<file path="src/rtl/hazard_forward_unit_pkg.sv">
// Shared definitions for the hazard / forwarding unit.
//
// Holds the EX-operand select encodings, the pipeline-tracker entry type,
// and a helper that tests whether a tracker entry produces a given register.
//
// Contents:
//   fwd_sel_e       : 2-bit operand select (regfile / MEM result / WB result)
//   MAX_REG_W       : storage width of a register index inside a tracker entry
//   MC_CNT_W        : width of the multi-cycle busy counter
//   trk_entry_t     : {valid, dst, wr_en, is_load} for one pipeline stage
//   TRK_BUBBLE      : an empty (invalid) tracker entry
//   tracker_hit()   : entry is valid, writes, and targets the given register
package hazard_forward_unit_pkg;

    typedef enum logic [1:0] {
        FWD_RF   = 2'd0,
        FWD_MEM  = 2'd1,
        FWD_WB   = 2'd2,
        FWD_RSVD = 2'd3
    } fwd_sel_e;

    // Register indices are zero-extended to this width inside the tracker so
    // the entry type does not depend on the NUM_REGS parameter.
    localparam int MAX_REG_W = 8;

    // Enough for the largest legal multi-cycle latency (15).
    localparam int MC_CNT_W = 4;

    typedef struct packed {
        logic                 valid;
        logic [MAX_REG_W-1:0] dst;
        logic                 wr_en;
        logic                 is_load;
    } trk_entry_t;

    localparam trk_entry_t TRK_BUBBLE = '{
        valid:   1'b0,
        dst:     '0,
        wr_en:   1'b0,
        is_load: 1'b0
    };

    function automatic logic tracker_hit(input trk_entry_t e,
                                         input logic [MAX_REG_W-1:0] r);
        return e.valid && e.wr_en && (e.dst == r);
    endfunction

endpackage

</file>
<file path="src/rtl/hazard_forward_unit_mc_busy_counter.sv">
// Busy counter for the multi-cycle (mul/div) unit.
//
// A start pulse loads LAT-1; the count then decrements once per cycle and
// busy is high while the count is non-zero, so busy covers the LAT-1 cycles
// that follow the issuing cycle.
//
// Ports:
//   clk    in  1  rising-edge clock
//   reset  in  1  synchronous active-high reset; abandons any operation
//   start  in  1  a multi-cycle op leaves ID this cycle
//   busy   out 1  multi-cycle unit occupied
//
// LAT must lie in 2..15.
module mc_busy_counter
    import hazard_forward_unit_pkg::*;
#(
    parameter int LAT = 4
) (
    input  logic clk,
    input  logic reset,
    input  logic start,
    output logic busy
);

    localparam logic [MC_CNT_W-1:0] LOAD_VAL = MC_CNT_W'(LAT - 1);

    logic [MC_CNT_W-1:0] count;

    always_ff @(posedge clk) begin
        if (reset) begin
            count <= '0;
        end else if (start) begin
            count <= LOAD_VAL;
        end else if (count != '0) begin
            count <= count - 1'b1;
        end
    end

    assign busy = (count != '0);

endmodule

</file>
<file path="src/rtl/hazard_forward_unit.sv">
// Hazard detection and operand-forwarding control for an in-order pipeline.
//
// Tracks the instructions in EX, MEM and WB, raises a one-cycle stall for a
// load-use dependency, holds ID while the multi-cycle unit is busy, and
// registers per-port EX operand selects as an instruction moves ID -> EX.
//
// Ports:
//   clk           in  1               rising-edge clock
//   reset         in  1               synchronous active-high reset
//   id_valid      in  1               ID-stage instruction valid
//   id_src        in  NUM_SRC*REG_W   source indices, slice s is port s
//   id_src_used   in  NUM_SRC         port s is actually read
//   id_dst        in  REG_W           destination register
//   id_wr_en      in  1               instruction writes a register
//   id_is_load    in  1               instruction is a load
//   id_is_mc      in  1               instruction is a multi-cycle op
//   flush         in  1               kill the ID instruction
//   stall         out 1               hold PC and IF/ID, bubble into EX
//   fwd_sel       out NUM_SRC*2       registered EX select per port (fwd_sel_e)
//   mc_busy       out 1               multi-cycle unit occupied
//   id_is_branch  in  1               (FWD_BRANCH_EN only) ID is a branch
//   br_fwd        out NUM_SRC         (FWD_BRANCH_EN only) ID-stage MEM bypass
//
// Configuration macro: FWD_BRANCH_EN adds ID-stage branch operand bypass.
//
// Handshake: there is no valid/ready pair here; an ID instruction moves to
// EX on the rising edge exactly when id_valid & !stall & !flush, otherwise
// EX receives a bubble. flush always overrides stall.
module hazard_forward_unit
    import hazard_forward_unit_pkg::*;
#(
    parameter int NUM_REGS = 16,
    parameter int NUM_SRC  = 2,
    parameter int MC_LAT   = 4,
    parameter int REG_W    = $clog2(NUM_REGS)
) (
    input  logic                     clk,
    input  logic                     reset,
    input  logic                     id_valid,
    input  logic [NUM_SRC*REG_W-1:0] id_src,
    input  logic [NUM_SRC-1:0]       id_src_used,
    input  logic [REG_W-1:0]         id_dst,
    input  logic                     id_wr_en,
    input  logic                     id_is_load,
    input  logic                     id_is_mc,
    input  logic                     flush,
    output logic                     stall,
    output logic [NUM_SRC*2-1:0]     fwd_sel,
    output logic                     mc_busy
`ifdef FWD_BRANCH_EN
    ,
    input  logic                     id_is_branch,
    output logic [NUM_SRC-1:0]       br_fwd
`endif
);

    // Pipeline tracker
    trk_entry_t trk_ex;
    trk_entry_t trk_mem;
    trk_entry_t trk_wb;
    trk_entry_t id_entry;

    logic [MAX_REG_W-1:0] src_ext [NUM_SRC];
    logic [NUM_SRC*2-1:0] fwd_next;
    logic                 load_use;
    logic                 branch_haz;
    logic                 accept;
    logic                 mc_start;

    always_comb begin
        for (int s = 0; s < NUM_SRC; s++) begin
            src_ext[s] = MAX_REG_W'(id_src[s*REG_W +: REG_W]);
        end
    end

    always_comb begin
        id_entry         = TRK_BUBBLE;
        id_entry.valid   = 1'b1;
        id_entry.dst     = MAX_REG_W'(id_dst);
        id_entry.wr_en   = id_wr_en;
        id_entry.is_load = id_is_load;
    end

    // Load in EX whose result a used ID source needs: the data only exists
    // after MEM, so the consumer has to wait one cycle and then picks it up
    // from WB.
    always_comb begin
        load_use = 1'b0;
        for (int s = 0; s < NUM_SRC; s++) begin
            if (id_src_used[s] && trk_ex.is_load && tracker_hit(trk_ex, src_ext[s])) begin
                load_use = 1'b1;
            end
        end
    end

`ifdef FWD_BRANCH_EN
    // Branches resolve in ID, so they can only bypass from MEM. A producer
    // still in EX, or a load still in MEM, is not ready yet.
    always_comb begin
        branch_haz = 1'b0;
        br_fwd     = '0;
        for (int s = 0; s < NUM_SRC; s++) begin
            if (id_is_branch && id_src_used[s] && (src_ext[s] != '0)) begin
                if (tracker_hit(trk_ex, src_ext[s]) ||
                    (trk_mem.is_load && tracker_hit(trk_mem, src_ext[s]))) begin
                    branch_haz = 1'b1;
                end
                if (id_valid && !trk_mem.is_load && tracker_hit(trk_mem, src_ext[s])) begin
                    br_fwd[s] = 1'b1;
                end
            end
        end
    end
`else
    assign branch_haz = 1'b0;
`endif

    assign stall    = id_valid && !flush && (load_use || mc_busy || branch_haz);
    assign accept   = id_valid && !stall && !flush;
    assign mc_start = accept && id_is_mc;

    // Selects for the instruction about to enter EX: what is in EX now will
    // be in MEM, what is in MEM now will be in WB. Youngest producer wins.
    always_comb begin
        fwd_next = '0;
        for (int s = 0; s < NUM_SRC; s++) begin
            if (id_src_used[s] && (src_ext[s] != '0)) begin
                if (tracker_hit(trk_ex, src_ext[s])) begin
                    fwd_next[2*s +: 2] = FWD_MEM;
                end else if (tracker_hit(trk_mem, src_ext[s])) begin
                    fwd_next[2*s +: 2] = FWD_WB;
                end
            end
        end
    end

    always_ff @(posedge clk) begin
        if (reset) begin
            trk_ex  <= TRK_BUBBLE;
            trk_mem <= TRK_BUBBLE;
            trk_wb  <= TRK_BUBBLE;
            fwd_sel <= '0;
        end else begin
            trk_ex  <= accept ? id_entry : TRK_BUBBLE;
            trk_mem <= trk_ex;
            trk_wb  <= trk_mem;
            fwd_sel <= accept ? fwd_next : '0;
        end
    end

    // WB is tracked so the stage contents stay observable for the regfile
    // write side; no hazard decision here depends on it.
    logic wb_unused;
    assign wb_unused = ^{trk_wb, trk_mem.is_load};

    mc_busy_counter #(
        .LAT (MC_LAT)
    ) u_mc_busy_counter (
        .clk   (clk),
        .reset (reset),
        .start (mc_start),
        .busy  (mc_busy)
    );

endmodule

</file>
<file path="config.mk">
export PLATFORM = asap7
export DESIGN_NAME = hazard_forward_unit
export DESIGN_NICKNAME = d
export VERILOG_FILES = /design/src/rtl/hazard_forward_unit_pkg.sv /design/src/rtl/hazard_forward_unit_mc_busy_counter.sv /design/src/rtl/hazard_forward_unit.sv
export SDC_FILE = /design/constraint.sdc
export NUM_CORES = 1
export LEC_CHECK = 0
export ABC_CLOCK_PERIOD_IN_PS = 350
export BUFFER_PORTS_ARGS = -buffer_cell BUFx2_ASAP7_75t_R
export CORE_ASPECT_RATIO = 1.25
export CORE_MARGIN = 2
export CORE_UTILIZATION = 48
export CORNER = WC
export CTS_CLUSTER_DIAMETER = 50
export CTS_CLUSTER_SIZE = 24
export DETAILED_ROUTE_END_ITERATION = 10
export PLACE_DENSITY = 0.81
export SYNTH_ARGS = -nofsm -noshare
export SYNTH_HDL_FRONTEND = slang
export SYNTH_HIERARCHICAL = 1
export SYNTH_MINIMUM_KEEP_SIZE = 0
export SYNTH_SLANG_ARGS = --single-unit
</file>
<file path="constraint.sdc">
# times in ps, capacitances in fF
create_clock -name clk -period 350 [get_ports clk]
set_input_delay 35 -clock clk [delete_from_list [all_inputs] [get_ports clk]]
set_output_delay 35 -clock clk [all_outputs]
set_load 1 [all_outputs]
</file>
== Word-level counts from Yosys, hierarchy flattened ==
Index checks and enable logic that the tools add are counted.
Storage, ports and cells
  register bits after elaboration: 29
  bits in latches: 0
  memory bits (writable): 0
  memory bits (read-only): 0
  memories kept: 0
Cells by class
  add/subtract/negate cells: 1
  multiply operators: 0
  divide/modulo/power cells: 0
  $lt $le $gt $ge: 0
  equal/unequal tests: 4
  shift operators: 0
  muxes and demuxes: 9
  bitwise gates (word level): 3
  reduce and logical (&&, ||, !) cells: 30
Operators by type and width (count)
  == test 8 x 4 -> 1 bit: 4
  logical AND 1 bit: 17
  nonzero test 8 bit: 2
  2-to-1 mux 11 bit: 1
  2-to-1 mux 2 bit: 4
  OR reduction 4 bit: 2
  OR reduction 3 bit: 2
  2-to-1 mux 1 bit: 4
  nonzero test 4 bit: 1
  OR reduction 2 bit: 2
  subtractor 4 x 1 -> 4 bit (second input constant): 1
  NOT 1 bit: 3
  zero test 1 bit: 2
  nonzero test 2 bit: 1
  logical OR 1 bit: 1

== Depth between registers and ports, before layout ==
Gate-level depths: netlist of the first run.
  word-level depth: 12
  mapped depth: 7
  depth with buffers taken out: 7

== By module ==
The synthesis of the first run kept the hierarchy.
By module, submodules not included
  hazard_forward_unit: times used 1, cells each 82, area each 12.422 µm², sequential area each 4.957 µm²
  mc_busy_counter: times used 1, cells each 21, area each 2.712 µm², sequential area each 1.166 µm²

== Least setup slack after synthesis of the first run ==
Ideal clock, no wire load.
  path type: register to register
  start point: register trk_ex[5] in the netlist's numbering
  end point: register u_mc_busy_counter.count[0]
  setup time: 29.9 ps
  arrival time: 370.6 ps
  required time: 320.1 ps
  path slack: -50.5 ps
  stages on the path, launching flop included: 8
  path buffers: 0
  clock period less this slack: 400.5 ps
  cells stage by stage: DFFHQNx1 XOR2x2 AND5x2 AOI21x1 AND5x1 INVx1 AND4x1 AOI211x1
On the way
  longest elaborated chain between the ends: 12
  elaborated cells on any way between the ends: 16
RTL lines
  start, declared: RTL line hazard_forward_unit.sv:58  | trk_entry_t trk_ex;
  start signal, assigned: RTL line hazard_forward_unit.sv:144  | trk_ex <= accept ? id_entry : TRK_BUBBLE;
  == test 8 x 4 -> 1 bit: RTL line hazard_forward_unit_pkg.sv:45  | return e.valid && e.wr_en && (e.dst == r);
  logical AND 1 bit: RTL line hazard_forward_unit_pkg.sv:45
  logical AND 1 bit: RTL line hazard_forward_unit.sv:90  | if (id_src_used[s] && trk_ex.is_load && tracker_hit(trk_ex, src_ext[s])) begin
  2-to-1 mux 1 bit: RTL line hazard_forward_unit.sv:90
  2-to-1 mux 1 bit (*): RTL line hazard_forward_unit.sv:90
  logical OR 1 bit (*): RTL line hazard_forward_unit.sv:118  | assign stall = id_valid && !flush && (load_use || mc_busy || branch_haz);
  logical AND 1 bit (*): RTL line hazard_forward_unit.sv:118
  zero test 1 bit (*): RTL line hazard_forward_unit.sv:119  | assign accept = id_valid && !stall && !flush;
  logical AND 1 bit (*) (2 in series): RTL line hazard_forward_unit.sv:119
  logical AND 1 bit (*): RTL line hazard_forward_unit.sv:120  | assign mc_start = accept && id_is_mc;
  via mc_start: RTL line hazard_forward_unit.sv:68  | logic mc_start;
  2-to-1 mux 2 bit or nonzero test 2 bit (tied branches)
  end signal, assigned: RTL line hazard_forward_unit_mc_busy_counter.sv:35  | count <= count - 1'b1;
  end, declared: RTL line hazard_forward_unit_mc_busy_counter.sv:27  | logic [MC_CNT_W-1:0] count;
Mark *: on every way through the listed nets, which the timed path passes. The rest lies on a longest branch.
A chain may end at the register's enable or synchronous reset.

== Worst setup path in the final report of the first run ==
  start point: register trk_ex[3] in the netlist's numbering
  end point: output port stall
On the way
  longest elaborated chain between the ends: 7
  elaborated cells on any way between the ends: 10
RTL lines
  == test 8 x 4 -> 1 bit: RTL line hazard_forward_unit_pkg.sv:45
  logical AND 1 bit: RTL line hazard_forward_unit_pkg.sv:45
  logical AND 1 bit: RTL line hazard_forward_unit.sv:90
  2-to-1 mux 1 bit: RTL line hazard_forward_unit.sv:90
  2-to-1 mux 1 bit (*): RTL line hazard_forward_unit.sv:90
  logical OR 1 bit (*): RTL line hazard_forward_unit.sv:118
  logical AND 1 bit (*): RTL line hazard_forward_unit.sv:118
  end, declared: RTL line hazard_forward_unit.sv:47  | output logic stall,
Mark *: on every way between the ends. The rest lies on a longest branch, timed or not.

==> flow_metrics.tcl, run 1 <==
set metrics [dict create \
    grt.overflow.total 0 \
    drtPass1Iterations 2 \
    period_needed_ps 423 \
    ys_seq_area_frac 0.405 \
    fin_util 0.714 \
    synth_common_cells "DFFHQNx1 (21), XOR2x2 (13), INVx1 (11)" \
    ant_nets 0 \
    p_leak_uw 0.261 \
    synth_seq_cells 21 \
    row_count 22 \
    wl_per_cell_um 1.53 \
    tns_ps -619 \
    final_cells 210 \
    dieWidth_um 9.02 \
    grt_use_total 0.0416 \
    clk_path_buf_depth 2 \
    fin_skew_ps 8.33 \
    yosysTopAreaCell "DFFHQNx1" \
    cts_sinks 21 \
    via_count 1178 \
    netlist_instances 103 \
    yosysMostFrequentCell "DFFHQNx1" \
    synth_area_per_cell_um2 0.147 \
    grt_pass1_vias 1134 \
    hpwl_um 270 \
    floorplan.initialDensity 0.513 \
    port_buffers 26 \
    synth_fa_ha_area_frac 0 \
    area.sequential_um2 6.12 \
    synth_comb_area_leader "simple AND/OR/NAND/NOR gates" \
    tritoncts "done" \
    drt-total-wl_um 322 \
    violations "setup timing" \
    drtIter0Drc 17 \
    path_clk_slew_ps 58 \
    synth.top_cells.by_area "DFFHQNx1 (40%), XOR2x2 (14%), AND4x2 (6.9%)" \
    worstMarginPinSlew_ps 86.4 \
    hp-class "in2reg" \
    peakVddDrop_uv 3630 \
    synth_top_area_share 0.405 \
    vias_per_cell 5.61 \
    power_uw 103 \
    fin_ws_ps -73.2 \
    synth_compound_area_frac 0.0973 \
    critPathMaxStageDelay_ps 111 \
    rsz0062_at_grt "yes" \
    syn-cell-area_um2 15.1 \
    crit_fanout 10 \
    drv_slew 0 \
    core-area_um2 29.5 \
    synth-warning-count 33 \
    grt_pass1_wl_um 499 \
    timing.slew.headroom 0.730 \
    pre_cts_ws_ps -33.5 \
    grt_max_degree 12 \
    cellPowerDensity_mw_per_mm2 4870 \
    drv_cap 0 \
    syn-num-nets 124 \
    die_y_um 10.3 \
    critPathKind "reg2out" \
    fin_crit_sh 1.21 \
    multi_input_area_um2 8.03 \
    layout-drive-gt1-share 0.578 \
    clkLatencyLatePin_ps 70 \
    area_delta_synth_final_pct 39.2 \
    cp.arrival_ps 388 \
    cp.required_ps 315 \
    io_pins 27 \
    async_flop_share 0 \
    max_freq_mhz 2360 \
    fin_nets 188 \
    gp_congestion 0.506 \
    num_antenna_cells 0 \
    synth-xor-area-share 0.138 \
    critPathSlowestCell "DFFHQNx1" \
    setup_viol 15 \
    synth-simple-area-share 0.296 \
    hold_violations 0 \
    drc_errors 0 \
    worstPathCellList "OA22x2 -> AND4x1 -> NAND3x1 -> BUFx6f -> AOI21x1 -> BUFx3" \
    synth.distinct_cells 22 \
    htree_levels 1 \
    start_kind "flip-flop" \
    synth_top_flop_cell "DFFHQNx1" \
    die-area_um2 92.7 \
    cts_made_buffers 3 \
    cp-end-kind "primary output" \
    status "complete, but fails checks" \
    dpl.cell_count 196 \
    n_fill_cell 145 \
    clock-root-buffer "BUFx2" \
]
## sequential cells by signal, indices dropped and copies added (netlist names)
signal                   flops
fwd_sel                      4
u_mc_busy_counter/count      4
trk_ex                       7
trk_mem                      6
## power by group
| part | switching, uW | internal, uW |
|---|---|---|
| registers | 0.816 | 56.8 |
| clock network | 16.6 | 9.08 |
| logic | 7.76 | 11.2 |
## through the flow
stage | hold WS [ps] | instance area (um2)
after floorplan | 26.3 | 15.1
after global placement | 66.4 | 19.8
after detailed placement | 66.9 | 19.8
after CTS | 8.34 | 20.8
after global routing | 6.46 | 21.1
final | 8.37 | 21.1
## worst paths after layout
path / cells after the start / endpoint / start / slack [ps]
setup / recovery: 6 / stall / trk_ex[3]$_SDFF_PP0_ / -73
hold reg to reg: 2 / trk_mem[4]$_SDFF_PP0_ / trk_ex[4]$_SDFF_PP0_ / 106
setup reg to reg: 7 / u_mc_busy_counter/count[0]$_SDFFE_PP0P_ / trk_ex[3]$_SDFF_PP0_ / -58
hold / removal: 3 / trk_ex[2]$_SDFF_PP0_ / id_dst[0] / 8
## cell type report
type                    count  area share
flip-flops and latches     21       0.291
well taps                  44      0.0609
multi-input cells          67       0.381
repair buffers             62       0.228
inverters                  12      0.0256
clock buffers               4      0.0138
## cells in the final DEF (no fill, tap or decap), drive strengths merged
cell type	Yosys	routed
AND2	3	3
AND3	6	6
AND4	12	12
AND5	4	4
AO21	2	2
AOI21	3	3
AOI211	4	4
BUF	3	66
DFFHQN	21	21
INV	12	12
NAND2	4	4
NAND3	1	1
NOR2	8	8
OA21	1	1
OA22	1	1
OR2	1	1
OR3	1	1
OR4	3	3
XOR2	13	13
## layer usage
metal  vias to the layer above  GRT usage  routed length, um
M1                         485          -                  -
M2                         604     0.0789                111
M3                          78     0.0855                156
M4                          11     0.0270                 43
M5                           0     0.0107                 10
M6                           0          0                  0
M7                           -          0                  0
## kinds of logic (layout without fill, tap and decap cells)
group	Yosys count	after routing
AND/OR/NAND/NOR	43	43
buffers and inverters	15	78
XOR/XNOR	13	13
flip-flops	21	21
AO/OA/AOI/OAI	11	11
## worst max-delay path, delay by kind of cell, from the launching register on
| kind | cells | cell delay, ps |
|---|---|---|
| flops | 1 | 111 |
| simple gates | 2 | 79 |
| buf+inv | 2 | 63 |
| compound gates | 2 | 65 |
## repair_timing
action,4_1_cts,5_1_grt
hold endpoints to repair,6,0
hold buffers,6,0
setup buffers,2,3
endpoints found under the setup margin,13,15
resized for setup,6,4
pin swaps,7,2
Note: power is estimated with default switching activity, not from simulation.
==> run 2: changes to the inputs <==
--- a/config.mk
+++ b/config.mk
@@ -15,6 +15,7 @@
 export CTS_CLUSTER_SIZE = 24
 export DETAILED_ROUTE_END_ITERATION = 10
 export PLACE_DENSITY = 0.81
+export REMOVE_ABC_BUFFERS = 1
 export SYNTH_ARGS = -nofsm -noshare
 export SYNTH_HDL_FRONTEND = slang
 export SYNTH_HIERARCHICAL = 1
==> run 2 against run 1 <==
  * The flow still finishes with violations (setup timing)
  * Count of clock-buffer cells in the layout stayed put
  * Cell count is 2.4% higher
  * Via count is 4.1% higher
  * Worst hold slack worse by 3.7 ps
  * Clock power is 33% higher
  * First-iteration DRC count is 5.9% higher
  * Non-clock buffer count is 5 higher
  * Largest power group unchanged
==> flow_metrics.tcl, run 2 (same netlist as run 1, synthesis figures left out) <==
set metrics [dict create \
    core-area_um2 29.5 \
    drtIter0Drc 18 \
    status "complete, but fails checks" \
    mostFrequentLayoutCells "BUFx2 (63), DFFHQNx1 (21), XOR2x2 (13), INVx1 (10), AND4x2 (9)" \
    final_common_cell "BUFx2" \
    final_cells 215 \
    fin_crit_sh 1.27 \
    dieWidth_um 9.02 \
    timing.slew.headroom 0.729 \
    peakVddDrop_uv 3140 \
    area_delta_synth_final_pct 44.1 \
    n_fill_cell 143 \
    drv_slew 0 \
    clkLatencyLatePin_ps 72 \
    io_pins 27 \
    via_count 1226 \
    power_uw 112 \
    hp-class "in2reg" \
    htree_levels 1 \
    drc_errors 0 \
    fin_skew_ps 6.13 \
    row_count 22 \
    clk_path_buf_depth 2 \
    hold_violations 0 \
    fin_ws_ps -92.8 \
    wl_per_cell_um 1.71 \
    grt_use_total 0.0469 \
    ant_nets 0 \
    clock-root-buffer "BUFx2" \
    layout-drive-gt1-share 0.602 \
    hpwl_um 277 \
    violations "setup timing" \
    tritoncts "done" \
    period_needed_ps 443 \
    drtPass1Iterations 2 \
    grt_max_degree 13 \
    cts_sinks 21 \
    vias_per_cell 5.70 \
    cp.required_ps 315 \
    max_freq_mhz 2260 \
    p_leak_uw 0.274 \
    setup_viol 16 \
    critPathMaxStageDelay_ps 109 \
    cp-end-kind "primary output" \
    grt_pass1_wl_um 547 \
    num_antenna_cells 0 \
    dpl.cell_count 197 \
    path_clk_slew_ps 58 \
    drv_cap 0 \
    fin_nets 193 \
    pre_cts_ws_ps -42.0 \
    gp_congestion 0.484 \
    cp_top_family "flip-flops" \
    cts_made_buffers 3 \
    grt_pass1_vias 1214 \
    critPathKind "reg2out" \
    largest_register_ffs 7 \
    crit_fanout 3 \
    die_y_um 10.3 \
    die-area_um2 92.7 \
    port_buffers 26 \
    crit_buf_inv 2 \
    cellPowerDensity_mw_per_mm2 5120 \
    worstMarginPinSlew_ps 86.8 \
    grt.overflow.total 0 \
    start_kind "flip-flop" \
    cp.arrival_ps 408 \
    worstPathCellList "XOR2x2 -> AND5x2 -> AOI21x1 -> BUFx6f -> AOI21x1 -> BUFx3" \
    reg_top3 "trk_ex (7), trk_mem (6)" \
    drt-total-wl_um 367 \
    cpMostUsedCell "AOI21x1" \
    rsz0062_at_grt "yes" \
    top_register "trk_ex" \
    critPathSlowestCell "DFFHQNx1" \
    floorplan.initialDensity 0.513 \
    fin_util 0.739 \
]
## run 2: cell types whose count changed in the layout (fill, tap and decap cells not counted), sizes merged
cell,change
BUF,+5
## run 2: worst register-to-register path: stages, from the launching register on
cell,delay (ps)
DFFHQNx1,106
BUFx3,38
AOI211x1,22
AND4x1,36
NAND3x1,39
BUFx2,39
AND5x2,65
INVx2,18
AND4x1,30
AOI211x1,22
## run 2: power by group
| group | total (uW) | switching (uW) | internal (uW) |
|---|---|---|---|
| registers | 57.8 | 0.911 | 56.8 |
| clock network | 34.1 | 17.8 | 16.3 |
| logic | 19.8 | 8.11 | 11.5 |
| total | 112 | 26.8 | 84.7 |
## run 2: metrics by stage
step | setup TNS, ps | instance area, um2 | hold WS [ps]
5_1_grt | -968 | 21.8 | 0.808
6_report | -818 | 21.8 | 4.72
3_5_place_dp | -183 | 19.9 | 66.6
3_3_place_gp | -126 | 19.9 | 66.4
4_1_cts | -631 | 21.3 | 4.45
2_1_floorplan | -265 | 14.7 | 26.3
## run 2: per-layer routing
layer	wire, um	GRT usage	vias up
M5	26	0.0270	0
M7	0	0	-
M1	-	-	495
M2	116	0.0886	637
M4	38	0.0162	18
M6	0	0	0
M3	186	0.0957	76
## run 2: final cells by class
type	instances	area, um2	area share
Multi-Input combinational cell	67	8.21	0.376
Sequential cell	21	6.12	0.281
Timing Repair Buffer	67	5.22	0.239
Tap cell	44	1.28	0.0588
Inverter	12	0.554	0.0254
Clock buffer	4	0.423	0.0194
## run 2: path summary, 6_finish.rpt
kind,from,endpoint,slack [ps],cells past startpoint
min,id_dst[1],trk_ex[3]$_SDFF_PP0_,5,3
max,trk_ex[2]$_SDFF_PP0_,stall,-93,6
max reg2reg,trk_ex[5]$_SDFF_PP0_,u_mc_busy_counter/count[0]$_SDFFE_PP0P_,-84,9
min reg2reg,trk_ex[4]$_SDFF_PP0_,trk_mem[4]$_SDFF_PP0_,110,2
## run 2: repair_timing
action,in CTS,in global routing
resized for setup,9,7
hold buffers,6,0
endpoints found under the setup margin,15,16
setup buffers,4,5
pin swaps,7,7
endpoints found under the hold margin,6,0
==> run 3: changes to the inputs <==
--- a/config.mk
+++ b/config.mk
@@ -5,6 +5,7 @@
 export SDC_FILE = /design/constraint.sdc
 export NUM_CORES = 1
 export LEC_CHECK = 0
+export ABC_AREA = 1
 export ABC_CLOCK_PERIOD_IN_PS = 350
 export BUFFER_PORTS_ARGS = -buffer_cell BUFx2_ASAP7_75t_R
 export CORE_ASPECT_RATIO = 1.25
@@ -12,7 +13,7 @@
 export CORE_UTILIZATION = 48
 export CORNER = WC
 export CTS_CLUSTER_DIAMETER = 50
-export CTS_CLUSTER_SIZE = 24
+export CTS_CLUSTER_SIZE = 40
 export DETAILED_ROUTE_END_ITERATION = 10
 export PLACE_DENSITY = 0.81
 export REMOVE_ABC_BUFFERS = 1
==> run 3 against run 2 <==
  * The flow still finishes with violations (setup timing)
  * Die area is 2.1% higher
  * Highest routed layer unchanged
  * Count of clock-buffer cells in the layout stayed put
  * Wire length is 5.2% lower
  * Sequential share of layout area is 1.1 points lower
==> flow_metrics.tcl, run 3 <==
set metrics [dict create \
    area_delta_synth_final_pct 44.9 \
    hold_violations 0 \
    drtIter0Drc 6 \
    clkLatencyLatePin_ps 71 \
    violations "setup timing" \
    drt-total-wl_um 348 \
    period_needed_ps 409 \
    netlist_instances 110 \
    synth_common_cells "DFFHQNx1 (21), NOR2x1 (16), INVx1 (14)" \
    drc_errors 0 \
    post-route-cell-area_um2 22.7 \
    synth-xor-area-share 0.168 \
    grt_pass1_vias 1185 \
    yosysMostFrequentCell "DFFHQNx1" \
    fin_nets 194 \
    synth_fa_ha_area_frac 0 \
    clock-root-buffer "BUFx2" \
    pre_cts_ws_ps -34.3 \
    grt_pass1_wl_um 544 \
    cp-end-kind "flip-flop" \
    max_freq_mhz 2450 \
    r2r-end "u_mc_busy_counter/count[3]$_SDFFE_PP0P_" \
    synth_compound_area_frac 0.0716 \
    r2r-start "trk_ex[2]$_SDFF_PP0_" \
    worstMarginPinSlew_ps 100 \
    crit_fanout 3 \
    rsz0062_at_grt "yes" \
    synth_seq_cells 21 \
    top_register "trk_ex" \
    drv_cap 0 \
    die_y_um 10.4 \
    ff2ff_setup_slack_ps -59 \
    synth_top_flop_cell "DFFHQNx1" \
    gp_congestion 0.495 \
    largest_register_ffs 7 \
    htree_levels 1 \
    final_cells 218 \
    fin_ws_ps -58.5 \
    grt_max_degree 13 \
    cts_sinks 21 \
    dieWidth_um 9.11 \
    wl_per_cell_um 1.60 \
    tns_ps -693 \
    p_leak_uw 0.269 \
    cp-endpoint "u_mc_busy_counter/count[3]$_SDFFE_PP0P_" \
    cp.arrival_ps 458 \
    peakVddDrop_uv 3380 \
    synth-warning-count 33 \
    fin_skew_ps 6.90 \
    r2r_cells 9 \
    yosysTopAreaCell "DFFHQNx1" \
    critPathKind "reg2reg" \
    reg_top3 "trk_ex (7), trk_mem (6)" \
    path_clk_slew_ps 58 \
    power_uw 146 \
    num_antenna_cells 0 \
    synth_area_per_cell_um2 0.142 \
    final_common_cell "BUFx2" \
    ant_nets 0 \
    grt_use_total 0.0457 \
    dpl.cell_count 195 \
    row_count 23 \
    layout-drive-gt1-share 0.547 \
    start_kind "flip-flop" \
    startpoint "trk_ex[2]$_SDFF_PP0_" \
    via_count 1104 \
    setup_viol 17 \
    synth.distinct_cells 19 \
    synth.top_cells.by_area "DFFHQNx1 (39%), XOR2x2 (11%), NOR2x1 (8.9%)" \
    die-area_um2 94.7 \
    cellPowerDensity_mw_per_mm2 6430 \
    io_pins 27 \
    synth_top_area_share 0.391 \
    grt.overflow.total 0 \
    core-area_um2 31.2 \
    timing.slew.headroom 0.686 \
    drtPass1Iterations 2 \
    floorplan.initialDensity 0.503 \
    n_fill_cell 151 \
    synth-simple-area-share 0.318 \
    tritoncts "done" \
    port_buffers 26 \
    async_flop_share 0 \
    ys_seq_area_frac 0.391 \
    mostFrequentLayoutCells "BUFx2 (53), DFFHQNx1 (21), NOR2x1 (15), INVx1 (12), XOR2x2 (11)" \
    clk_path_buf_depth 2 \
    vias_per_cell 5.06 \
    synth_comb_area_leader "simple AND/OR/NAND/NOR gates" \
    hp-class "in2reg" \
    hpwl_um 262 \
    fin_crit_sh 1.17 \
    cp.required_ps 400 \
    status "complete, but fails checks" \
    syn-cell-area_um2 15.7 \
    drv_slew 0 \
    cts_made_buffers 3 \
    dpl_cell_area_um2 19.9 \
]
[run 3: repair_timing]
item | 4_1_cts | 5_1_grt
pin swaps | 9 | 9
hold buffers | 6 | 1
gates resized for setup | 18 | 4
endpoints found under the setup margin | 17 | 17
cloned | 1 | 0
setup buffers | 7 | 6
endpoints found under the hold margin | 6 | 1
[run 3: how the worst min path moves through the flow]
stage | from | endpoint | slack [ps] | cells past startpoint
after CTS | reset | u_mc_busy_counter/count[1]$_SDFFE_PP0P_ | 0.8 | 2
after global placement | id_wr_en | trk_ex[1]$_SDFF_PP0_ | 66 | 2
after floorplan | reset | u_mc_busy_counter/count[0]$_SDFFE_PP0P_ | 26 | 1
after global routing | id_wr_en | trk_ex[1]$_SDFF_PP0_ | 3 | 3
final | id_dst[3] | trk_ex[5]$_SDFF_PP0_ | 6 | 3
after detailed placement | id_dst[3] | trk_ex[5]$_SDFF_PP0_ | 67 | 2
[run 3: routing by layer]
metal,routed length [um],GRT usage,vias to the layer above,share of wire
M6,0,0,0,0
M5,15,0.0156,0,0.043
M7,0,0,-,0
M3,176,0.0960,48,0.51
M2,112,0.0796,588,0.32
M1,-,-,456,-
M4,43,0.0304,12,0.12
[run 3: final cells by class]
type | instances | area, um2 | area share
clock buffer | 4 | 0.423 | 0.0186
inverter | 16 | 0.787 | 0.0347
multi-input combinational | 72 | 9.32 | 0.410
sequential | 21 | 6.12 | 0.270
tap | 46 | 1.34 | 0.0591
timing repair buffer | 59 | 4.72 | 0.208
[run 3: cell families after synthesis]
group | after synthesis
buffers and inverters | 17
AO/OA/AOI/OAI | 10
flip-flops | 21
XOR/XNOR | 16
AND/OR/NAND/NOR | 46
[run 3: where the power goes]
| group | switching (uW) | internal, uW | leakage (uW) |
|---|---|---|---|
| clock | 17.4 | 16.3 | 0.00707 |
| combinational | 21.7 | 28.3 | 0.208 |
| sequential | 2.45 | 59.7 | 0.0539 |
| total | 41.5 | 104 | 0.269 |
[run 3: critical path, stage by stage (launching register included)]
cell and delay, ps:
DFFHQNx1 109, XNOR2x1 44, NOR2x1 25, NAND3x1 22, OAI21x1 25, BUFx3 34, NOR3x2 26, AND2x4 39
NOR2x2 19, AND3x1 41
[run 3: metrics by stage]
step / hold slack (ps) / utilization
2_1_floorplan: 26.3 / -
5_1_grt: 3.31 / 0.728
3_5_place_dp: 66.9 / 0.637
3_3_place_gp: 66.2 / 0.637
6_report: 6.37 / 0.728
4_1_cts: 0.811 / 0.712
